===== config.mk =====
export PLATFORM = ihp-sg13g2
export DESIGN_NAME = mmc3_irq_counter
export DESIGN_NICKNAME = d
export VERILOG_FILES = /design/src/rtl/mmc3_irq_counter.sv
export SDC_FILE = /design/constraint.sdc
export NUM_CORES = 1
export LEC_CHECK = 0
export BUFFER_PORTS_ARGS = -buffer_cell sg13g2_buf_2
export CAP_MARGIN = 20
export CORE_MARGIN = 24
export CORE_UTILIZATION = 35
export CTS_BUF_LIST = sg13g2_buf_8
export CTS_CLUSTER_SIZE = 4
export DETAILED_ROUTE_END_ITERATION = 10
export SLEW_MARGIN = 20
export SYNTH_ARGS = -nofsm -noshare
export SYNTH_HDL_FRONTEND = slang
export SYNTH_SLANG_ARGS = --single-unit

===== constraint.sdc =====
create_clock -name m2 -period 1.1 [get_ports m2]
set_input_delay 0.22 -clock m2 [delete_from_list [all_inputs] [get_ports m2]]
set_output_delay 0.22 -clock m2 [all_outputs]
set_load 0.02 [all_outputs]

===== src/rtl/mmc3_irq_counter.sv =====
// MMC3-style scanline IRQ counter. Filtered rising edges of PPU A12 clock an
// 8-bit reload/down counter, and the active-low irq is raised when it reaches zero.
module mmc3_irq_counter #(
  parameter int unsigned FILTER_LEN = 3,
  parameter int unsigned IRQ_REV_A  = 0
) (
  input  logic        m2,
  input  logic        reset,
  input  logic        romsel,
  input  logic        cpu_rw_in,
  input  logic [14:0] cpu_addr_in,
  input  logic [7:0]  cpu_data_in,
  input  logic        ppu_a12,
  output logic        irq
);

  localparam int unsigned     LowW   = (FILTER_LEN < 1) ? 1 : $clog2(FILTER_LEN + 1);
  localparam logic [LowW-1:0] LowMax = LowW'(FILTER_LEN);

  localparam logic [2:0] CodeLatch   = 3'b100;
  localparam logic [2:0] CodeReload  = 3'b101;
  localparam logic [2:0] CodeDisable = 3'b110;
  localparam logic [2:0] CodeEnable  = 3'b111;

  // CPU write decode; only A14, A13 and A0 select a register.
  logic       wr_en;
  logic [2:0] wr_code;
  logic       unused_addr_bits;

  assign wr_en            = ~romsel & ~cpu_rw_in;
  assign wr_code          = {cpu_addr_in[14], cpu_addr_in[13], cpu_addr_in[0]};
  assign unused_addr_bits = ^cpu_addr_in[12:1];

  logic            a12_meta_q;
  logic            a12_s_q;
  logic            a12_prev_q;
  logic [LowW-1:0] low_cnt_q, low_cnt_d;
  logic [7:0]      latch_q, latch_d;
  logic [7:0]      counter_q, counter_d;
  logic            reload_q, reload_d;
  logic            enable_q, enable_d;
  logic            pending_q, pending_d;
  logic            clk_event;
  logic            irq_set;

  always_comb begin
    low_cnt_d = low_cnt_q;
    if (a12_s_q) begin
      low_cnt_d = '0;
    end else if (low_cnt_q != LowMax) begin
      low_cnt_d = low_cnt_q + LowW'(1);
    end
  end

  // A rise only counts once A12 has been seen low for the full filter window.
  assign clk_event = a12_s_q & ~a12_prev_q & (low_cnt_q == LowMax);

  always_comb begin
    latch_d   = latch_q;
    counter_d = counter_q;
    reload_d  = reload_q;
    enable_d  = enable_q;
    irq_set   = 1'b0;

    if (clk_event) begin
      if ((counter_q == 8'd0) || reload_q) begin
        counter_d = latch_q;
        reload_d  = 1'b0;
      end else begin
        counter_d = counter_q - 8'd1;
      end
      // Rev A only fires on a transition to zero, not on a zero reload of a zero counter.
      if (IRQ_REV_A != 0) begin
        irq_set = (counter_d == 8'd0) && enable_q && ((counter_q != 8'd0) || reload_q);
      end else begin
        irq_set = (counter_d == 8'd0) && enable_q;
      end
    end

    pending_d = pending_q | irq_set;

    // Register writes are applied last so they override same-edge counter activity.
    if (wr_en) begin
      case (wr_code)
        CodeLatch: latch_d = cpu_data_in;
        CodeReload: begin
          reload_d  = 1'b1;
          counter_d = 8'd0;
        end
        CodeDisable: begin
          enable_d  = 1'b0;
          pending_d = 1'b0;
        end
        CodeEnable: enable_d = 1'b1;
        default: ;
      endcase
    end
  end

  always_ff @(posedge m2) begin
    if (reset) begin
      a12_meta_q <= 1'b0;
      a12_s_q    <= 1'b0;
      a12_prev_q <= 1'b0;
      low_cnt_q  <= '0;
      latch_q    <= 8'd0;
      counter_q  <= 8'd0;
      reload_q   <= 1'b0;
      enable_q   <= 1'b0;
      pending_q  <= 1'b0;
    end else begin
      a12_meta_q <= ppu_a12;
      a12_s_q    <= a12_meta_q;
      a12_prev_q <= a12_s_q;
      low_cnt_q  <= low_cnt_d;
      latch_q    <= latch_d;
      counter_q  <= counter_d;
      reload_q   <= reload_d;
      enable_q   <= enable_d;
      pending_q  <= pending_d;
    end
  end

  assign irq = ~pending_q;

endmodule

==> results of run 1 <==
critical path, delay by kind of cell, from the launching register on:
kind	cells	cell delay, ns
AO/OA/AOI/OAI	3	0.33
buffers and inverters	1	0.15
flip-flops	1	0.18
AND/OR/NAND/NOR	2	0.31
cells by family (layout without fill, tap and decap cells):
logic type | Yosys count | count (layout) | synth area share, %
muxes | 6 | 6 | 4.586
DFF | 24 | 24 | 47.93
other | 1 | 24 | 0.2959
and+or+nand+nor | 75 | 75 | 28.63
AOI/OAI and AO/OA | 29 | 29 | 12.05
buffers and inverters | 19 | 59 | 6.509
per-stage QoR:
step                cell area, µm²  setup TNS [ns]  hold WS [ns]  setup slack, ns
finish                        3008       -0.003614        0.2298        -0.003614
global route                  3008         -0.2141        0.2203         -0.05097
CTS                           2981        -0.01087        0.2244        -0.009694
detailed placement            2847       -0.001960        0.2538        -0.001611
global placement              2847               0        0.2538         0.002780
floorplan                     2620               0        0.2464          0.05035
worst paths after layout:
kind                  end  slack (ns)  cells after the start
min reg2reg       a12_s_q        0.26                      1
max          counter_q[7]      -0.004                      6
min            a12_meta_q        0.23                      2
max reg2reg  counter_q[7]      -0.004                      6
cell type report:
| class | instances | share of cell area, % |
|---|---|---|
| sequential | 24 | 39.20 |
| multi-input combinational | 110 | 37.03 |
| timing repair buffer | 43 | 12.06 |
| tie | 24 | 5.790 |
| clock buffer | 5 | 3.920 |
| inverter | 11 | 1.990 |
cells in the final DEF, fill, tap and decap left out:
master	n
dfrbpq_1	22
a221oi_1	3
buf_2	19
a22oi_1	4
tiehi	24
nor4_2	2
nand3_1	4
mux2_1	4
and4_1	1
buf_1	23
nor4_1	4
o21ai_1	8
a21oi_2	1
nand2_1	15
and2_1	1
buf_8	6
nor2b_1	8
a21oi_1	12
or3_2	2
nand2b_1	11
nor3_1	4
nor2_1	13
inv_1	11
a21o_1	1
mux2_2	2
nor2_2	1
and3_1	2
nand4_1	6
and4_2	1
dfrbpq_2	2
routing by layer:
layer,vias to the layer above,part of all wire [%],GRT usage (%)
Metal1,655,-,-
Metal2,507,52,7.785
Metal3,18,46,5.556
Metal4,0,1.7,0.07891
Metal5,-,0,0
where the power goes:
part / switching (mW) / internal, mW
Combinational: 0.0409 / 0.0354
Sequential: 0.00738 / 1.20
Clock: 0.209 / 0.335
Total: 0.257 / 1.57
repair_timing:
item,CTS,global route
hold endpoints to repair,0,0
gates resized for setup,1,3
hold buffers,0,0
pin swaps,6,8
setup buffers,2,1
cloned,0,0
setup endpoints to repair,2,6
==> summary.txt, run 1 <==
CTS
  – TritonCTS clock tree: built
  – Clock root buffer: buf_8
  – TritonCTS buffer count: 5
  – Max Buffers Root-to-Sink: 2
  – Clock sink count: 24
  – Clock transition at path regs: 0.03 ns
  – H-tree Lvls: 2
  – Worst skew pair latency: between 0.1 and 0.15 ns

Timing
  – Final Cycle Share: 100.3%
  – Max-fanout violation count: 0
  – Min Tclk post-route: between 1 and 1.5 ns
  – Max Fclk: between 900 and 1000 MHz
  – Slew Viols, Final: 0
  – Hold violation count in the final report: 0
  – Final setup fails: 1
  – Post-Route Skew: 0.002032 ns
  – PnR worst setup slack: -0.003614 ns
  – Rel. slew slack: between 80% and 90%
  – Slew @ Worst Pin: 0.2685 ns
  – RSZ-0062 raised after global routing: yes

Pwr
  – Pwr per Cell Area: slightly above 600 nW/µm²
  – Final Power: 1.829 mW
  – Leak: about 240 nW
  – Maximum vdd drop: around 0.005 V

Logic synthesis
  – Post-synthesis register bit count: 24
  – Top-count cell post-synth: dfrbpq_1
  – Post-synth cell types: 29
  – Synth Flop Type: dfrbpq_1
  – Commonest cells in the netlist: dfrbpq_1 (24), nand2_1 (15), nor2_1 (14)
  – Synth area leaders: dfrbpq_1 (48%), nand2_1 (4.4%), a21oi_1 (4.4%)
  – Synth warn: 1
  – Synthesized area: 2453 µm²
  – Syn Area/Cell: 15.93 µm²
  – Post-synth top area share: around 48%
  – Seq/Total Area, Yosys: a little under half
  – Largest area contributor in the netlist: dfrbpq_1
  – Syn Inst Count: 154

Critical path
  – CP arrival: about 1.1 ns
  – CP startpoint kind: flop
  – Critical Path Source: counter_q[0]
  – Slowest cell on the critical path: nor4_2
  – Reg-to-Reg Start: counter_q[0]
  – Critical path class: reg2reg
  – Critical Path End Type: flop
  – Worst-path maximum fanout: 5
  – Crit-path cells: nor4_2 -> buf_2 -> a21o_1 -> a22oi_1 -> o21ai_1 -> nor2b_1
  – Worst endpoint required time: 1.11 ns
  – Max incr delay on CP: around 0.2 ns

Cells and area
  – Sequential Area: between 1000 and 1500 µm²
  – Largest regs: counter_q (8), latch_q (8), low_cnt_q (2)
  – Share of cells above drive strength 1: approximately 17%
  – Area used by multi-input combinational logic: between 1000 and 1500 µm²
  – Final non-filler cell total: 217
  – Core Util, Final: 45.37%
  – Layout overhead on the synthesized area: 22.63%
  – Layout Nets: around 250
  – Fill count: approximately 420
  – Ant diodes: 0

Global routing
  – Wire length of the first global-routing pass: about 6400 µm
  – GRT Total Usage: 3.293%
  – Initial antenna violation count: 0
  – Vias in the first global route: around 1200
  – Grt total ovfl: 0
  – Largest net degree at the start of global routing: 9

Detailed routing
  – Routed Wire Length: ~4100 µm
  – Routed wl Metal3: about 1900 µm
  – Metal4 routed WL: about 70 µm
  – 1st-pass router iterations: 4
  – Wire length on Metal2: 2126 µm
  – Starting DRT DRC Count: 28
  – Via density: about 5.4
  – Post-route ant nets: 0
  – Number of remaining DRC errors: 0
  – DR WL/cell: roughly 19 µm
  – Via count: between 1000 and 1500

Hold path
  – HP Class: in2reg
  – Hold Crit Start: ppu_a12

Floorplanning
  – Die X: 131.7 µm
  – Full die area: 17350 µm²
  – Starting density of the core: between 30% and 40%
  – Top-Level Pins: 29
  – Cell Rows: 21
  – Die Span Y: roughly 130 µm
  – Core Box Area: approximately 6600 µm²
  – Tap cells: 0

Status
  – Violated checks: negative setup slack
  – Status: finished, violations left

Placed design
  – Hpwl dp: around 3200 µm
  – Port Buffers: 16
  – Placed Cells: about 210
  – Final GP Congestion: about 0.47

Run
  – MaxCap Viol Count: 0
(Power assumes the default switching activity.)
==> inputs of run 2 (changes only) <==
clock period = 1 ns   (was 1.1 ns; I/O delays follow)
==> run 2 against run 1 <==
Hold slack worse by 0.026 ns. Maximum frequency fell by 2.5%. The flow still finishes with violations (negative setup slack). Largest power group unchanged. Critical path depth is 3 higher. Worst setup slack worse by 0.13 ns. Largest cell class unchanged.
==> summary.txt, run 2 (synthesized netlist as in run 1, its figures left out) <==
Detailed routing
  – Starting DRT DRC Count: 39 (+39%)
  – Number of remaining DRC errors: 0 (unchanged)
  – Routed Wire Length: 4241 µm (+4.2%)
  – DR WL/cell: 18.52 µm (-1.3%)
  – Metal4 routed WL: 49 µm (-31%)
  – Post-route ant nets: 0 (unchanged)
  – Wire length on Metal2: 2363 µm (+11%)
  – Routed wl Metal3: 1827 µm (-2.4%)
  – Via count: 1187 (+0.59%)
  – 1st-pass router iterations: 4 (unchanged)
  – Via density: 5.183 (-4.7%)

Floorplanning
  – Die X: 131.7 µm (unchanged)
  – Starting density of the core: 37.00% (unchanged)
  – Tap cells: 0 (unchanged)
  – Top-Level Pins: 29 (unchanged)
  – Cell Rows: 21 (unchanged)
  – Core Box Area: 6630 µm² (unchanged)
  – Full die area: 17350 µm² (unchanged)
  – Die Span Y: 131.7 µm (unchanged)

Cells and area
  – Largest regs: counter_q (8), latch_q (8), low_cnt_q (2)
  – Layout overhead on the synthesized area: 29.14%
  – Fill count: 405 (-4.3%)
  – Final non-filler cell total: 229 (+5.5%)
  – Layout Nets: 256 (+3.6%)
  – Core Util, Final: 47.78% (+2.4 points)
  – Ant diodes: 0 (unchanged)
  – Commonest cells after routing, fill and taps aside: buf_1 (28), tiehi (24), dfrbpq_1 (21), buf_2 (20)
  – Finished Cell Area: 3168 µm² (+5.3%)
  – Most common cell after layout, fill and taps aside: buf_1
  – Share of cells above drive strength 1: 19.21% (+2.6 points)

CTS
  – TritonCTS buffer count: 5 (unchanged)
  – Clock transition at path regs: 0.03 ns (about the same)
  – Max Buffers Root-to-Sink: 2 (unchanged)
  – TritonCTS clock tree: built
  – H-tree Lvls: 2 (unchanged)
  – Clock root buffer: buf_8
  – Clock sink count: 24 (unchanged)
  – Worst skew pair latency: 0.14 ns (about the same)

Timing
  – Max-fanout violation count: 0 (unchanged)
  – Hold violation count in the final report: 0 (unchanged)
  – Min Hold Slack: 0.2041 ns (-0.02573 ns)
  – Final setup fails: 8 (+7)
  – Min Tclk post-route: 1.132 ns (+0.02830 ns)
  – PnR worst setup slack: -0.1319 ns (-0.1283 ns)
  – RSZ-0062 raised after global routing: yes
  – Final Cycle Share: 113.2% (+13 points)
  – Max Fclk: 883.5 MHz (-2.5%)
  – Slew @ Worst Pin: 0.2871 ns (+0.01860 ns)
  – Slew Viols, Final: 0 (unchanged)
  – Post-Route Skew: 0.002446 ns (+0.0004141 ns)
  – Setup TNS Final: -0.6480 ns (-0.6444 ns)
  – Rel. slew slack: 88.55% (-0.74 points)

Hold path
  – HP Class: in2reg

Global routing
  – GRT Total Usage: 3.650% (+0.36 points)
  – Vias in the first global route: 1283 (+11%)
  – Initial antenna violation count: 0 (unchanged)
  – Largest net degree at the start of global routing: 9 (unchanged)
  – Grt total ovfl: 0 (unchanged)
  – Wire length of the first global-routing pass: 7070 µm (+11%)

Run
  – MaxCap Viol Count: 0 (unchanged)

Placed design
  – Placed Cells: 216 (+3.3%)
  – Pre-CTS WS: -0.09352 ns (-0.09191 ns)
  – Port Buffers: 16 (unchanged)
  – Hpwl dp: 3282 µm (+3.4%)
  – Final GP Congestion: 0.4672 (-0.17%)
  – Area after DPL: 2950 µm² (+3.6%)

Critical path
  – CP arrival: 1.15 ns (+0.04 ns)
  – Worst endpoint required time: 1.02 ns (-0.09 ns)
  – Slowest cell on the critical path: dfrbpq_2
  – Most used cell, CP: buf_8
  – Critical Path End Type: flop
  – Crit-path leading delay family: buffers and inverters
  – Crit-path cells: nor4_2 -> buf_2 -> buf_8 -> buf_8 -> or3_2 -> nand3_1 -> buf_1 -> mux2_2 -> nor2_2
  – Register-to-register setup slack: -0.13 ns (-0.13 ns)
  – Worst-path maximum fanout: 5 (unchanged)
  – CP startpoint kind: flop
  – Worst Path Buf+Inv: 4 (+3)
  – Critical path class: reg2reg
  – Max incr delay on CP: 0.18 ns (-0.02 ns)

Status
  – Violated checks: negative setup slack
  – Status: finished, violations left

Pwr
  – Leak: 229.4 nW (-2.8%)
  – Pwr per Cell Area: 644.3 nW/µm² (+6.0%)
  – Maximum vdd drop: 0.008823 V (+76%)
  – Final Power: 2.041 mW (+12%)
run 2: repair_timing:
item | in CTS | in global routing
setup endpoints to repair | 7 | 9
pin swaps | 8 | 6
hold buffers | 0 | 0
hold endpoints to repair | 0 | 0
setup buffers | 1 | 5
gates resized for setup | 6 | 1
run 2: worst reg2reg max path, stage by stage (launching register included):
cell,delay (ns)
dfrbpq_2,0.18
nor4_2,0.13
buf_2,0.12
buf_8,0.08
buf_8,0.07
or3_2,0.07
nand3_1,0.10
buf_1,0.09
mux2_2,0.13
nor2_2,0.04
run 2: per-layer routing:
layer	vias to the layer above	global-route usage, %	share of wire [%]
Metal1	680	-	-
Metal4	0	0	1.2
Metal5	-	0	0
Metal2	497	9.022	56
Metal3	10	5.921	43
run 2: report_power, final:
group          switching, mW  internal, mW
Combinational         0.0464        0.0415
Clock                  0.246         0.378
Sequential           0.00786          1.32
Total                  0.301          1.74
run 2: worst paths after layout:
| check | from | cells past startpoint | end |
|---|---|---|---|
| worst max-delay path | counter_q[3] | 9 | counter_q[5] |
| worst min-delay path | ppu_a12 | 2 | a12_meta_q |
| worst min register to register | a12_meta_q | 1 | a12_s_q |
| worst max register to register | counter_q[3] | 9 | counter_q[5] |
run 2: cell type report:
cell class	count	area (µm²)	area share (%)
Multi-Input combinational cell	110	1139	35.97
Clock inverter	3	16.33	0.5155
Timing Repair Buffer	52	479.0	15.12
Inverter	11	59.88	1.890
Sequential cell	24	1181	37.29
Tie cell	24	174.2	5.498
Clock buffer	5	117.9	3.723
==> inputs of run 3 (changes only) <==
BUFFER_PORTS_ARGS = -buffer_cell sg13g2_buf_1   (was -buffer_cell sg13g2_buf_2)
==> run 3 against run 2 <==
The flow still finishes with violations (negative setup slack). Non-clock buffer count decreased by 5. Utilization shrank 0.68 points. Global-route usage down 0.17 points. Sequential cell count unchanged. Via count rose by 2.8%. Clock-buffer cell count is the same. Sequential share of layout area increased by 0.60 points. Register-to-register slack better by 0.06 ns. Combinational power down 9.8%. Critical path depth decreased by 2. Die area did not move. First-iteration DRC count is 5.1% higher.
==> summary.txt, run 3 (synthesized netlist as in run 1, its figures left out) <==
Global routing
  – Vias in the first global route: 1224 (-4.6%)
  – Wire length of the first global-routing pass: 6868 µm (-2.9%)
  – GRT Total Usage: 3.477% (-0.17 points)
  – Grt total ovfl: 0 (unchanged)
  – Initial antenna violation count: 0 (unchanged)
  – Largest net degree at the start of global routing: 9 (unchanged)

Detailed routing
  – Routed Wire Length: 4256 µm (+0.35%)
  – Starting DRT DRC Count: 41 (+5.1%)
  – 1st-pass router iterations: 4 (unchanged)
  – Post-route ant nets: 0 (unchanged)
  – Via count: 1220 (+2.8%)
  – Number of remaining DRC errors: 0 (unchanged)
  – DR WL/cell: 19.00 µm (+2.6%)
  – Via density: 5.446 (+5.1%)

Timing
  – PnR worst setup slack: -0.07623 ns (+0.05568 ns)
  – Max Fclk: 929.2 MHz (+5.2%)
  – Slew Viols, Final: 0 (unchanged)
  – Final setup fails: 8 (unchanged)
  – Rel. slew slack: 89.08% (+0.52 points)
  – Max-fanout violation count: 0 (unchanged)
  – Post-Route Skew: 0.001766 ns (-0.0006796 ns)
  – RSZ-0062 raised after global routing: yes
  – Hold violation count in the final report: 0 (unchanged)
  – Final Cycle Share: 107.6% (-5.6 points)
  – Min Tclk post-route: 1.076 ns (-0.05568 ns)
  – Setup TNS Final: -0.2681 ns (+0.3799 ns)
  – Slew @ Worst Pin: 0.2739 ns (-0.01316 ns)

CTS
  – Clock root buffer: buf_8
  – TritonCTS buffer count: 5 (unchanged)
  – Worst skew pair latency: 0.14 ns (about the same)
  – TritonCTS clock tree: built
  – Max Buffers Root-to-Sink: 2 (unchanged)
  – H-tree Lvls: 2 (unchanged)
  – Clock transition at path regs: 0.03 ns (about the same)
  – Clock sink count: 24 (unchanged)

Floorplanning
  – Cell Rows: 21 (unchanged)
  – Die X: 131.7 µm (unchanged)
  – Top-Level Pins: 29 (unchanged)
  – Full die area: 17350 µm² (unchanged)
  – Starting density of the core: 37.00% (unchanged)
  – Die Span Y: 131.7 µm (unchanged)
  – Core Box Area: 6630 µm² (unchanged)
  – Tap cells: 0 (unchanged)

Placed design
  – Port Buffers: 16 (unchanged)
  – Final GP Congestion: 0.4672 (unchanged)
  – Hpwl dp: 3303 µm (+0.63%)
  – Pre-CTS WS: -0.06099 ns (+0.03253 ns)

Critical path
  – Slowest cell on the critical path: dfrbpq_2
  – Max incr delay on CP: 0.19 ns (about the same)
  – CP startpoint kind: flop
  – Most used cell, CP: nand4_1
  – Critical path class: reg2reg
  – Worst endpoint required time: 1.02 ns (about the same)
  – CP arrival: 1.09 ns (-0.06 ns)
  – Critical Path End Type: flop
  – Crit-path cells: nor4_2 -> buf_8 -> buf_16 -> nand4_1 -> nand4_1 -> nand3_1 -> o21ai_1
  – Worst-path maximum fanout: 7 (+2)

Cells and area
  – Layout overhead on the synthesized area: 27.29%
  – Fill count: 404 (-0.25%)
  – Largest regs: counter_q (8), latch_q (8), low_cnt_q (2)
  – Share of cells above drive strength 1: 13.84% (-5.4 points)
  – Most common cell after layout, fill and taps aside: buf_1
  – Commonest cells after routing, fill and taps aside: buf_1 (41), tiehi (24), dfrbpq_1 (20), inv_1 (14), nor2_1 (13)
  – Ant diodes: 0 (unchanged)
  – Layout Nets: 251 (-2.0%)

Pwr
  – Pwr per Cell Area: 648.6 nW/µm² (+0.67%)
  – Maximum vdd drop: 0.005650 V (-36%)
  – Leak: 233.0 nW (+1.6%)

Status
  – Violated checks: negative setup slack
  – Status: finished, violations left

Run
  – MaxCap Viol Count: 0 (unchanged)

Hold path
  – HP Class: in2reg
run 3: changes by cell type in the layout (fill, tap and decap cells not counted), moves of 2 or more:
cell | before | now
buf_8 | 9 | 6
buf_2 | 20 | 3
nand2_1 | 14 | 12
nand2_2 | 1 | 3
buf_1 | 28 | 41
run 3: layer usage:
layer	share of wire, %	routed length, µm	track usage, %
Metal3	43	1829	5.556
Metal2	55	2329	8.706
Metal5	0	0	0
Metal4	2.3	98	0
run 3: timing repair:
| item | CTS | global route |
|---|---|---|
| hold buffers | 0 | 0 |
| endpoints found under the setup margin | 7 | 9 |
| resized for setup | 5 | 7 |
| pin swaps | 6 | 9 |
| setup buffers | 2 | 0 |
run 3: critical path, delay by kind of cell (launching register included):
family / cells / cell delay (ns)
simple gates: 4 / 0.47
flops: 1 / 0.19
compound gates: 1 / 0.11
buf+inv: 2 / 0.19
run 3: power breakdown:
group	switching (mW)	internal (mW)
Sequential	0.00804	1.32
Combinational	0.0459	0.0333
Clock	0.239	0.378
Total	0.293	1.73
run 3: area by class of cell:
class                           count  area [µm²]  area share (%)
Clock inverter                      3       16.33          0.5230
Inverter                           11       59.88           1.917
Multi-Input combinational cell    110        1163           37.25
Clock buffer                        5       117.9           3.777
Timing Repair Buffer               47       408.2           13.07
Sequential cell                    24        1183           37.89
Tie cell                           24       174.2           5.578
run 3: through the flow:
stage | power [mW] | cells | cell area, µm² | util (%) | hold slack (ns)
after floorplan | 1.390 | 177 | 2622 | - | 0.2464
after global placement | 1.415 | 214 | 2914 | 43.95 | 0.2500
after detailed placement | 1.417 | 214 | 2914 | 43.95 | 0.2571
after CTS | 2.044 | 224 | 3075 | 46.39 | 0.1982
after global routing | 2.091 | 224 | 3123 | 47.10 | 0.2054
final | 2.025 | 224 | 3123 | 47.10 | 0.2039
run 3: path summary, 6_finish.rpt:
check / slack (ns) / startpoint / depth (start not counted) / end
setup / recovery: -0.08 / counter_q[3] / 7 / pending_q
hold / removal: 0.20 / ppu_a12 / 2 / a12_meta_q
setup reg to reg: -0.08 / counter_q[3] / 7 / pending_q
hold reg to reg: 0.26 / a12_meta_q / 1 / a12_s_q
